[src/rtl/vram_arbiter.sv]
// Shares one DRAM between a CPU port and a video fetch port, with periodic RAS-only refresh.
// Each access is one ROW cycle, TCAS COL cycles and TRP precharge cycles; refresh wins every grant.
module vram_arbiter #(
  parameter int unsigned TCAS       = 2,
  parameter int unsigned TRP        = 2,
  parameter int unsigned REF_PERIOD = 64
) (
  input  logic        pin_clk,
  input  logic        pin_rst,
  input  logic        cpu_req,
  input  logic        cpu_we,
  input  logic [1:0]  cpu_be,
  input  logic [13:0] cpu_addr,
  input  logic [15:0] cpu_wdata,
  output logic [15:0] cpu_rdata,
  output logic        cpu_ack,
  input  logic        vid_req,
  input  logic [13:0] vid_addr,
  output logic [15:0] vid_rdata,
  output logic        vid_ack,
  output logic [6:0]  ma,
  output logic        ras_n,
  output logic [1:0]  cas_n,
  output logic        we_n,
  output logic [15:0] dram_di,
  input  logic [15:0] dram_do
);

  typedef enum logic [2:0] {StIdle, StRow, StCol, StPre, StRef} state_e;

  state_e      state_q, state_d;
  logic [2:0]  cnt_q, cnt_d;
  logic [9:0]  timer_q;
  logic        pend_q;
  logic [6:0]  ref_row_q;
  logic [1:0]  starve_q;
  logic [13:0] addr_q;
  logic        we_q;
  logic [1:0]  be_q;
  logic [15:0] wdata_q;
  logic        is_vid_q;
  logic        cpu_ack_q, vid_ack_q;
  logic [15:0] cpu_rdata_q, vid_rdata_q;

  logic timer_wrap, refresh_req, cpu_starved, cpu_write;
  logic grant_ref, grant_vid, grant_cpu;
  logic col_done, ref_done;

  assign timer_wrap  = (timer_q == 10'(REF_PERIOD - 1));
  // A wrap in the IDLE cycle itself counts as pending so refresh beats a same-cycle request.
  assign refresh_req = pend_q | timer_wrap;
  assign cpu_starved = cpu_req & (starve_q == 2'd2);
  assign cpu_write   = ~is_vid_q & we_q;
  assign col_done    = (state_q == StCol) && (cnt_q == 3'(TCAS - 1));
  assign ref_done    = (state_q == StRef) && (cnt_q == 3'(TCAS));

  always_comb begin
    grant_ref = 1'b0;
    grant_vid = 1'b0;
    grant_cpu = 1'b0;
    if (state_q == StIdle) begin
      if (refresh_req)                  grant_ref = 1'b1;
      else if (vid_req && !cpu_starved) grant_vid = 1'b1;
      else if (cpu_req)                 grant_cpu = 1'b1;
    end
  end

  always_ff @(posedge pin_clk) begin
    if (pin_rst) begin
      state_q <= StIdle;
      cnt_q   <= '0;
    end else begin
      state_q <= state_d;
      cnt_q   <= cnt_d;
    end
  end

  always_comb begin
    state_d = state_q;
    cnt_d   = cnt_q;
    unique case (state_q)
      StIdle: begin
        cnt_d = '0;
        if (grant_ref)                   state_d = StRef;
        else if (grant_vid || grant_cpu) state_d = StRow;
      end
      StRow: begin
        state_d = StCol;
        cnt_d   = '0;
      end
      StCol: begin
        if (col_done) begin
          state_d = StPre;
          cnt_d   = '0;
        end else begin
          cnt_d = cnt_q + 3'd1;
        end
      end
      StRef: begin
        if (ref_done) begin
          state_d = StPre;
          cnt_d   = '0;
        end else begin
          cnt_d = cnt_q + 3'd1;
        end
      end
      StPre: begin
        if (cnt_q == 3'(TRP - 1)) begin
          state_d = StIdle;
          cnt_d   = '0;
        end else begin
          cnt_d = cnt_q + 3'd1;
        end
      end
      default: state_d = StIdle;
    endcase
  end

  always_comb begin
    ras_n = 1'b1;
    cas_n = 2'b11;
    we_n  = 1'b1;
    ma    = '0;
    unique case (state_q)
      StRow: begin
        ras_n = 1'b0;
        ma    = addr_q[13:7];
      end
      StCol: begin
        ras_n = 1'b0;
        ma    = addr_q[6:0];
        cas_n = cpu_write ? ~be_q : 2'b00;
        we_n  = ~cpu_write;
      end
      StRef: begin
        ras_n = 1'b0;
        ma    = ref_row_q;
      end
      default: ;
    endcase
  end

  always_ff @(posedge pin_clk) begin
    if (pin_rst) begin
      timer_q     <= '0;
      pend_q      <= 1'b0;
      ref_row_q   <= '0;
      starve_q    <= '0;
      addr_q      <= '0;
      we_q        <= 1'b0;
      be_q        <= '0;
      wdata_q     <= '0;
      is_vid_q    <= 1'b0;
      cpu_ack_q   <= 1'b0;
      vid_ack_q   <= 1'b0;
      cpu_rdata_q <= '0;
      vid_rdata_q <= '0;
    end else begin
      timer_q <= timer_wrap ? '0 : timer_q + 10'd1;
      // A wrap while refresh is already pending is dropped.
      if (ref_done)        pend_q <= 1'b0;
      else if (timer_wrap) pend_q <= 1'b1;
      if (ref_done) ref_row_q <= ref_row_q + 7'd1;
      if (grant_cpu)      starve_q <= '0;
      else if (grant_vid) starve_q <= cpu_req ? starve_q + 2'd1 : '0;
      if (grant_vid) begin
        addr_q   <= vid_addr;
        we_q     <= 1'b0;
        is_vid_q <= 1'b1;
      end
      if (grant_cpu) begin
        addr_q   <= cpu_addr;
        we_q     <= cpu_we;
        be_q     <= cpu_be;
        wdata_q  <= cpu_wdata;
        is_vid_q <= 1'b0;
      end
      cpu_ack_q <= col_done & ~is_vid_q;
      vid_ack_q <= col_done & is_vid_q;
      if (col_done && is_vid_q)            vid_rdata_q <= dram_do;
      if (col_done && !is_vid_q && !we_q)  cpu_rdata_q <= dram_do;
    end
  end

  assign cpu_ack   = cpu_ack_q;
  assign vid_ack   = vid_ack_q;
  assign cpu_rdata = cpu_rdata_q;
  assign vid_rdata = vid_rdata_q;
  assign dram_di   = wdata_q;

endmodule

[config.mk]
export PLATFORM = ihp-sg13g2
export DESIGN_NAME = vram_arbiter
export DESIGN_NICKNAME = d
export VERILOG_FILES = /design/src/rtl/vram_arbiter.sv
export SDC_FILE = /design/constraint.sdc
export NUM_CORES = 1
export LEC_CHECK = 0
export BUFFER_PORTS_ARGS = -buffer_cell sg13g2_buf_1
export CAP_MARGIN = 20
export CORE_AREA = 22 22 202 134
export DETAILED_ROUTE_END_ITERATION = 8
export DIE_AREA = 0 0 224 156
export GPL_ROUTABILITY_DRIVEN = 1
export GPL_TIMING_DRIVEN = 0
export PLACE_DENSITY = 0.69
export SLEW_MARGIN = 20
export SYNTH_ARGS = -nofsm -noshare
export SYNTH_HDL_FRONTEND = slang
export SYNTH_SLANG_ARGS = --single-unit
[constraint.sdc]
create_clock -name pin_clk -period 2.7 [get_ports pin_clk]
set_clock_uncertainty 0.1 [all_clocks]
set_input_delay 0.135 -clock pin_clk [delete_from_list [all_inputs] [get_ports pin_clk]]
set_output_delay 0.135 -clock pin_clk [all_outputs]
set_load 0.01 [all_outputs]
==> reports/metrics.yaml, run 1 <==
seq_area_um2: 4600
grt_max_degree: 17
post_dp_cell_area_um2: 10400
report.final.slew_viol_count: 0
io_pins: 128
crit_fanout: 8
area_growth_pct: 36.6
drc_errors: 0
avgSynthCellArea_um2: 17.3
hold_buffers: 36
crit_slowest_cell: "nor4_2"
criticalPathCategory: "reg2reg"
grt-ovfl-total: 0
ys.flop_type: "dfrbpq_1"
gp_congestion: 0.573
status: "complete, but fails checks"
synth_area_leaders: "dfrbpq_1, nand2_1, nor2_1"
synth_cell_types: 37
syn-cell-area_um2: 8610
worst_ep_required_time_ns: 2.77
cp-end-kind: "flip-flop"
p_sw_share_pct: 21.0
fmax_ghz: 0.550
timing.final.setup_violations: 0
post_drt_wl_per_cell_um: 24.6
cts_tree: "built"
cts_resized: 0
antenna_cells: 0
min_period_ns: 1.82
via_per_inst: 5.22
core_um2: 19700
cpPeakStageDelay_ns: 0.25
power_frac_comb_pct: 17.5
grt_usage_pct: 7.80
grt_pass1_vias: 4596
p_switching_uw: 874
cts-root-buf: "buf_8"
wirelength_um: 19700
n_fill_cell: 1043
clk_pin_slew_worst_paths_ns: 0.03
finalInstanceArea_um2: 11800
yosysTopAreaCell: "dfrbpq_1"
synth-seq-cells: 94
io_buffers: 126
yosysTopAreaCellShare_pct: 53.5
cts_max_level: 4
chipWidth_um: 224
synth_cells: 498
die_h_um: 156
violations: "fanout limit"
hpwl_um: 15600
post-route-period-util_pct: 67.4
ys_seq_area_share_pct: 53.5
final_hold_viol_count: 0
internal_power_uw: 3280
leakagePower_uw: 0.566
die-area_um2: 34900
final_antenna_net_count: 0
drive_gt1_share_pct: 10.4
clockBufferDepth: 2
clock_latency_ns: 0.30
detail_route.first_pass.iterations: 4
cts_sinks: 94
drt_iter0_drc: 215
rows: 29
initial_core_util_pct: 43.8
p_seq_share_pct: 51.1
yosys_warnings: 1
cts_buffers: 17
nets: 868
via_count: 4179
crit_path_cell_trace: "buf_4 -> buf_1 -> nor4_2 -> and3_1 -> buf_4 -> buf_1 -> buf_4 -> buf_1 -> nand2_1 -> a21oi_1"
worst_slew_pin_slew_ns: 0.373
drv_fanout: 1
max_cap_viol_count: 0
hp-class: "in2reg"
power_uw: 4160
n_tap_cell: 0
slew_headroom_pct: 85.1
powerDensity_nw_per_um2: 354
place_inst: 746
instances_no_fill: 801
grt_pass1_wl_um: 31200
rsz0062_at_grt: "false"
max-vdd-ir-drop_mv: 7.71
cp-start-kind: "flip-flop"
clkPwrFrac_pct: 31.4
cts_setup_buffers: 0
fin_tns_setup_ns: 0
arrival_ns: 1.89
antenna_found_initial: 0
multiInputGateArea_um2: 3530
worst paths after layout:
path / from / endpoint / slack, ns / cells after the start
worst min-delay path: vid_addr[0] / addr_q[0] / 0.03 / 4
worst max register to register: state_q[0] / dram_di[14] / 0.88 / 10
worst min register to register: dram_di[15] / dram_di[15] / 0.20 / 2
worst max-delay path: state_q[0] / dram_di[14] / 0.88 / 10
per-stage QoR:
step / util (%) / setup WS [ns] / hold slack (ns)
final: 59.8 / 0.881 / 0.0254
after global routing: 59.8 / 0.790 / 0.00674
after CTS: 59.8 / 0.926 / 0.000964
after detailed placement: 52.9 / 0.940 / 0.187
after global placement: 51.8 / 1.33 / 0.184
after floorplan: - / 1.49 / 0.134
final cells by class:
type / count / area share [%]
sequential: 94 / 39.2
multi-input combinational: 362 / 30.0
timing repair buffer: 191 / 14.6
clock buffer: 17 / 6.37
tie: 94 / 5.80
buffer: 36 / 3.75
inverter: 5 / 0.247
clock inverter: 2 / 0.0926
sequential cells by signal (all words and copies together) (netlist names), 2 cells and up:
| register | flops |
|---|---|
| vid_rdata | 16 |
| cnt_q | 3 |
| state_q | 3 |
| starve_q | 2 |
| addr_q | 14 |
| be_q | 2 |
| timer_q | 10 |
| cpu_rdata | 16 |
| dram_di | 16 |
| ref_row_q | 7 |
cell families after synthesis:
group	Yosys count	share of synthesized area (%)
flops	94	53.5
mux	15	3.16
simple gates	243	24.3
xor+xnor	17	2.87
buf+inv	41	5.46
compound gates	87	10.6
other cells	1	0.0843
Yosys cell counts (all sizes together), types with 2 or more instances:
library cell and count:
and2 5, a21o 3, o21ai 16, nor4 9, nor3 20, a22oi 12, nand3b 2, nor2b 7
nand3 6, buf 36, dfrbpq 94, nand2 102, inv 5, and4 2, nor2 58, and3 4
mux2 15, xor2 11, nand2b 22, a21oi 56, nand4 3, xnor2 6
critical path, delay by kind of cell, from the launching register on:
family	cells	cell delay [ns]
AND/OR/NAND/NOR	3	0.53
flip-flops	1	0.17
AO/OA/AOI/OAI	1	0.08
buffers and inverters	6	0.81
per-layer routing:
layer	part of all wire, %	global-route usage [%]	up-vias	wire, um
Metal3	45	12.4	70	8780
Metal1	-	-	2253	-
Metal4	2.1	0.130	0	415
Metal2	53	19.6	1856	10500
Metal5	0	0	-	0
layout by cell type, fill, tap and decap left out, drive strengths merged, types with 2 or more instances in the layout:
cell	count
nor2b	7
nand2	102
inv	7
nor2	58
and3	4
nand4	3
a22oi	12
buf	208
nand2b	22
and2	5
nor3	20
o21ai	16
nor4	9
mux2	15
nand3b	2
a21o	3
tiehi	94
and4	2
xor2	11
dfrbpq	94
a21oi	56
dlygate4sd3	36
nand3	6
xnor2	6
power by group through the flow:
stage / Combinational [uW] / Clock [uW] / Sequential [uW]
floorplan: 463 / 0 / 2130
global placement: 648 / 0 / 2140
detailed placement: 692 / 0 / 2140
CTS: 727 / 1330 / 2120
global route: 810 / 1380 / 2130
finish: 726 / 1310 / 2120
No activity file was read; power rests on OpenSTA's default activity.
==> inputs of run 2 (changes only) <==
==> constraint.sdc (replaced) <==
create_clock -name pin_clk -period 1.8 [get_ports pin_clk]
set_clock_uncertainty 0.1 [all_clocks]
set_input_delay 0.09 -clock pin_clk [delete_from_list [all_inputs] [get_ports pin_clk]]
set_output_delay 0.09 -clock pin_clk [all_outputs]
set_load 0.01 [all_outputs]
==> reports/metrics.yaml, run 2 (synthesis gave the netlist of run 1 again) <==
min_period_ns: 1.68  # was 1.82 ns
drt_iter0_drc: 246  # was 215
clk_pin_slew_worst_paths_ns: 0.03  # about the same
core_um2: 19700  # unchanged
initial_core_util_pct: 43.8  # unchanged
grt_pass1_vias: 4714  # was 4,596
grt_pass1_wl_um: 32200  # was 31,200 um
layout_commonest_cell: "buf_1"  # unchanged
wirelength_um: 20400  # was 19,700 um
violations: "fanout limit"  # unchanged
final_antenna_net_count: 0  # unchanged
post-route-period-util_pct: 93.3  # was 67.4%
clock_latency_ns: 0.30  # about the same
die_h_um: 156  # unchanged
chipWidth_um: 224  # unchanged
die-area_um2: 34900  # unchanged
rows: 29  # unchanged
power_uw: 6300  # was 4160 uW
crit_fanout: 8  # unchanged
grt_max_degree: 17  # unchanged
n_tap_cell: 0  # unchanged
powerDensity_nw_per_um2: 511  # was 354 nW/um2
status: "complete, but fails checks"  # unchanged
via_count: 4321  # was 4,179
max_cap_viol_count: 0  # unchanged
final_hold_viol_count: 0  # unchanged
area_growth_pct: 43.2  # was 36.6%
cts_sinks: 94  # unchanged
timing.final.setup_violations: 0  # unchanged
post_drt_wl_per_cell_um: 24.3  # was 24.6 um
p_sw_share_pct: 21.0  # about the same
mostFrequentLayoutCells: "buf_1, dfrbpq_1, tiehi"  # unchanged
fin_tns_setup_ns: 0  # unchanged
fmax_ghz: 0.595  # was 0.550 GHz
max-vdd-ir-drop_mv: 11.5  # was 7.71 mV
p_switching_uw: 1320  # was 874 uW
grt_usage_pct: 8.02  # was 7.80%
clkPwrFrac_pct: 31.1  # was 31.4%
cts_tree: "built"  # unchanged
hold_slack_ns: 0.0457  # was 0.0254 ns
metal2_usage_pct: 20.3  # was 19.6%
top_usage_layer: "Metal2"  # unchanged
criticalPathCategory: "reg2reg"  # unchanged
hpwl_um: 15600  # unchanged
p_seq_share_pct: 50.6  # was 51.1%
io_pins: 128  # unchanged
via_per_inst: 5.15  # was 5.22
power_frac_comb_pct: 18.3  # was 17.5%
worst_slew_pin_slew_ns: 0.304  # was 0.373 ns
cp-end-kind: "flip-flop"  # unchanged
cts-root-buf: "buf_8"  # unchanged
gr-usage-metal4_pct: 0.130  # unchanged
report.final.slew_viol_count: 0  # unchanged
antenna_cells: 0  # unchanged
nets: 906  # was 868
hp-class: "in2reg"  # unchanged
clockBufferDepth: 2  # unchanged
antenna_found_initial: 0  # unchanged
worst_ep_required_time_ns: 1.86  # was 2.77 ns
grt-ovfl-total: 0  # unchanged
internal_power_uw: 4980  # was 3280 uW
io_buffers: 126  # unchanged
arrival_ns: 1.74  # was 1.89 ns
drc_errors: 0  # unchanged
gp_congestion: 0.573  # unchanged
slew_headroom_pct: 87.9  # was 85.1%
cp-start-kind: "flip-flop"  # unchanged
leakagePower_uw: 0.545  # was 0.566 uW
cts_buffers: 17  # unchanged
drv_fanout: 1  # unchanged
use_metal3_pct: 12.7  # was 12.4%
rsz0062_at_grt: "false"  # unchanged
drive_gt1_share_pct: 10.7  # was 10.4%
cts_max_level: 4  # unchanged
detail_route.first_pass.iterations: 4  # unchanged
run 2: changes by cell type in the layout (fill, tap and decap cells not counted), sizes merged:
cell / before / now
dlygate4sd3: 36 / 66
buf: 208 / 216
run 2: per-stage QoR:
step	cells	setup slack, ns	instance area (um2)	utilization, %
global placement	717	0.432	10200	51.8
finish	839	0.120	12300	62.7
floorplan	591	0.587	9290	-
CTS	831	0.0262	12200	62.2
detailed placement	746	0.0397	10400	52.9
global route	839	0.0358	12300	62.7
run 2: metal layers:
metal | up-vias | routed length (um)
Metal1 | 2327 | -
Metal2 | 1904 | 10900
Metal3 | 90 | 8900
Metal4 | 0 | 589
Metal5 | - | 0
run 2: layout make-up:
cell class / count / area (um2)
Tie cell: 94 / 682
Clock inverter: 2 / 10.9
Timing Repair Buffer: 229 / 2290
Clock buffer: 17 / 749
Multi-Input combinational cell: 362 / 3530
Inverter: 5 / 29.0
Sequential cell: 94 / 4600
Buffer: 36 / 441
Fill cell: 992 / 7340
run 2: power groups by stage:
| stage | Combinational, uW | Sequential, uW | Clock, uW |
|---|---|---|---|
| after floorplan | 694 | 3200 | 0 |
| after global placement | 972 | 3210 | 0 |
| after detailed placement | 1040 | 3210 | 0 |
| after CTS | 1140 | 3190 | 1990 |
| after global routing | 1280 | 3200 | 2060 |
| final | 1150 | 3190 | 1960 |
run 2: critical path, cell delays in order, from the launching register on:
cell and delay, ns:
dfrbpq_1 0.17, buf_4 0.07, buf_1 0.14, nor4_2 0.19
and3_1 0.17, buf_4 0.09, buf_2 0.13, buf_4 0.13
buf_1 0.16, nand2_1 0.11, a21oi_1 0.08
run 2: final timing paths:
path               startpoint          end  slack, ns  cells past startpoint
hold / removal        vid_req  starve_q[0]       0.05                      5
hold reg to reg   dram_di[15]  dram_di[15]       0.20                      2
setup / recovery   state_q[0]  dram_di[14]       0.12                     10
setup reg to reg   state_q[0]  dram_di[14]       0.12                     10
run 2: timing repair:
action,in CTS,in global routing
hold buffers,66,0
endpoints found under the hold margin,67,0
resized for setup,0,3
setup buffers,0,8
endpoints found under the setup margin,0,27
==> inputs of run 3 (changes only) <==
--- a/config.mk
+++ b/config.mk
@@ -7,12 +7,12 @@
 export LEC_CHECK = 0
 export BUFFER_PORTS_ARGS = -buffer_cell sg13g2_buf_1
 export CAP_MARGIN = 20
-export CORE_AREA = 22 22 202 134
+export CORE_AREA = 22 22 193 128
 export DETAILED_ROUTE_END_ITERATION = 8
-export DIE_AREA = 0 0 224 156
+export DIE_AREA = 0 0 215 150
 export GPL_ROUTABILITY_DRIVEN = 1
 export GPL_TIMING_DRIVEN = 0
-export PLACE_DENSITY = 0.69
+export PLACE_DENSITY = 0.76
 export SLEW_MARGIN = 20
 export SYNTH_ARGS = -nofsm -noshare
 export SYNTH_HDL_FRONTEND = slang
==> reports/metrics.yaml, run 3 (synthesis gave the netlist of run 1 again) <==
hold_path.startpoint: "vid_addr[13]"  # was vid_req
io_buffers: 126  # unchanged
grt-ovfl-total: 0  # unchanged
status: "complete, but fails checks"  # unchanged
clk_pin_slew_worst_paths_ns: 0.03  # about the same
hold_slack_ns: -0.000165  # was 0.0457 ns
drive_gt1_share_pct: 10.7  # about the same
die_h_um: 150  # was 156 um
cts_max_level: 4  # unchanged
die-area_um2: 32300  # was 34,900 um2
p_seq_share_pct: 50.6  # about the same
cts_buffers: 17  # unchanged
clock_latency_ns: 0.29  # was 0.30 ns
cts-root-buf: "buf_8"  # unchanged
fmax_ghz: 0.583  # was 0.595 GHz
reg2regPathDepth: 6  # was 10
core_um2: 17400  # was 19,700 um2
chipWidth_um: 215  # was 224 um
final_antenna_net_count: 0  # unchanged
layout_commonest_cell: "buf_1"  # unchanged
p_sw_share_pct: 21.0  # about the same
p_switching_uw: 1330  # was 1320 uW
rsz0062_at_grt: "false"  # unchanged
hp-class: "in2reg"  # unchanged
arrival_ns: 1.79  # was 1.74 ns
wirelength_um: 20700  # was 20,400 um
powerDensity_nw_per_um2: 511  # about the same
cts_tree: "built"  # unchanged
report.final.slew_viol_count: 0  # unchanged
clkPwrFrac_pct: 31.0  # was 31.1%
power_frac_comb_pct: 18.3  # about the same
n_fill_cell: 731  # was 992
initial_core_util_pct: 49.4  # was 43.8%
clockBufferDepth: 2  # unchanged
wl_metal4_um: 689  # was 589 um
drt_iter0_drc: 209  # was 246
leakagePower_uw: 0.422  # was 0.545 uW
gp_congestion: 0.560  # was 0.573
drc_errors: 0  # unchanged
grt_usage_pct: 8.81  # was 8.02%
post_drt_wl_per_cell_um: 24.6  # was 24.3 um
slew_headroom_pct: 88.7  # was 87.9%
min_period_ns: 1.71  # was 1.68 ns
grt_pass1_vias: 4669  # was 4,714
antenna_found_initial: 0  # unchanged
crit_fanout: 8  # unchanged
timing.final.setup_violations: 0  # unchanged
internal_power_uw: 4970  # was 4980 uW
hpwl_um: 15800  # was 15,600 um
violations: "hold timing, fanout limit"  # was fanout limit
nets: 907  # was 906
io_pins: 128  # unchanged
max-vdd-ir-drop_mv: 17.7  # was 11.5 mV
fin_tns_setup_ns: 0  # unchanged
area_growth_pct: 43.0  # was 43.2%
cts_sinks: 94  # unchanged
r2r_start: "state_q[1]"  # was state_q[0]
antenna_cells: 0  # unchanged
drv_fanout: 1  # unchanged
holdPathStages: 4  # was 5
ff2ff_setup_slack_ns: 0.09  # was 0.12 ns
criticalPathCategory: "reg2reg"  # unchanged
final_hold_viol_count: 1  # was 0
cp-start-kind: "flip-flop"  # unchanged
wl_metal2_um: 10900  # about the same
worst_ep_required_time_ns: 1.88  # was 1.86 ns
worst_slew_pin_slew_ns: 0.284  # was 0.304 ns
grt_max_degree: 17  # unchanged
post-route-period-util_pct: 95.2  # was 93.3%
via_count: 4386  # was 4,321
mostFrequentLayoutCells: "buf_1, dfrbpq_1, tiehi"  # unchanged
grt_pass1_wl_um: 32100  # was 32,200 um
reg2reg_to: "is_vid_q"  # was dram_di[14]
n_tap_cell: 0  # unchanged
min_to: "addr_q[13]"  # was starve_q[0]
detail_route.first_pass.iterations: 4  # unchanged
rows: 27  # was 29
wl_metal3_um: 9080  # was 8900 um
cp-end-kind: "flip-flop"  # unchanged
max_cap_viol_count: 0  # unchanged
via_per_inst: 5.22  # was 5.15
-- run 3: routing by layer --
metal / track usage, % / share of wire, % / vias up
Metal1: - / - / 2338
Metal4: 0.454 / 3.3 / 2
Metal3: 14.0 / 44 / 102
Metal5: 0 / 0.053 / -
Metal2: 21.8 / 53 / 1944
-- run 3: what timing repair did --
item,CTS,global route
hold endpoints to repair,66,0
endpoints found under the setup margin,0,28
hold buffers,64,0
gates resized for setup,0,5
setup buffers,0,11
-- run 3: critical path, cell delays in order, from the launching register on --
cell and delay (ns):
dfrbpq_1 0.22, buf_1 0.12, buf_1 0.17, or4_1 0.29
nor4_1 0.22, a21o_1 0.12, dlygate4sd3_1 0.36
-- run 3: power groups by stage --
stage	Sequential (uW)	Clock [uW]	Combinational, uW
global placement	3210	0	950
detailed placement	3220	0	1040
CTS	3190	1980	1140
global route	3210	2050	1270
finish	3190	1960	1160
floorplan	3200	0	694
-- run 3: worst max-delay path by stage --
| stage | cells past startpoint | slack (ns) | start | to |
|---|---|---|---|---|
| after CTS | 10 | 0.03 | state_q[0] | be_q[0] |
| after global routing | 8 | 0.02 | state_q[2] | ma[3] |
| after detailed placement | 10 | 0.04 | state_q[0] | be_q[0] |
| after global placement | 6 | 0.46 | state_q[1] | cpu_rdata[12] |
| after floorplan | 7 | 0.59 | cnt_q[0] | cpu_rdata[12] |
| final | 6 | 0.09 | state_q[1] | is_vid_q |
-- run 3: metrics by stage --
stage          setup slack, ns  total power [uW]  cells  cell area [um2]  utilization, %
2_1_floorplan            0.587              3890    591             9290               -
3_3_place_gp             0.457              4160    717            10200            58.5
3_5_place_dp            0.0395              4260    746            10400            59.7
4_1_cts                 0.0333              6310    829            12200            70.0
5_1_grt                 0.0215              6530    840            12300            70.6
6_report                0.0862              6300    840            12300            70.6
-- run 3: layout make-up --
type | instances | area, um2 | area share (%)
buffer | 36 | 441 | 3.58
inverter | 5 | 30.8 | 0.250
tie | 94 | 682 | 5.54
multi-input combinational | 362 | 3540 | 28.7
clock inverter | 2 | 10.9 | 0.0884
sequential | 94 | 4600 | 37.4
clock buffer | 17 | 749 | 6.08
timing repair buffer | 230 | 2260 | 18.3
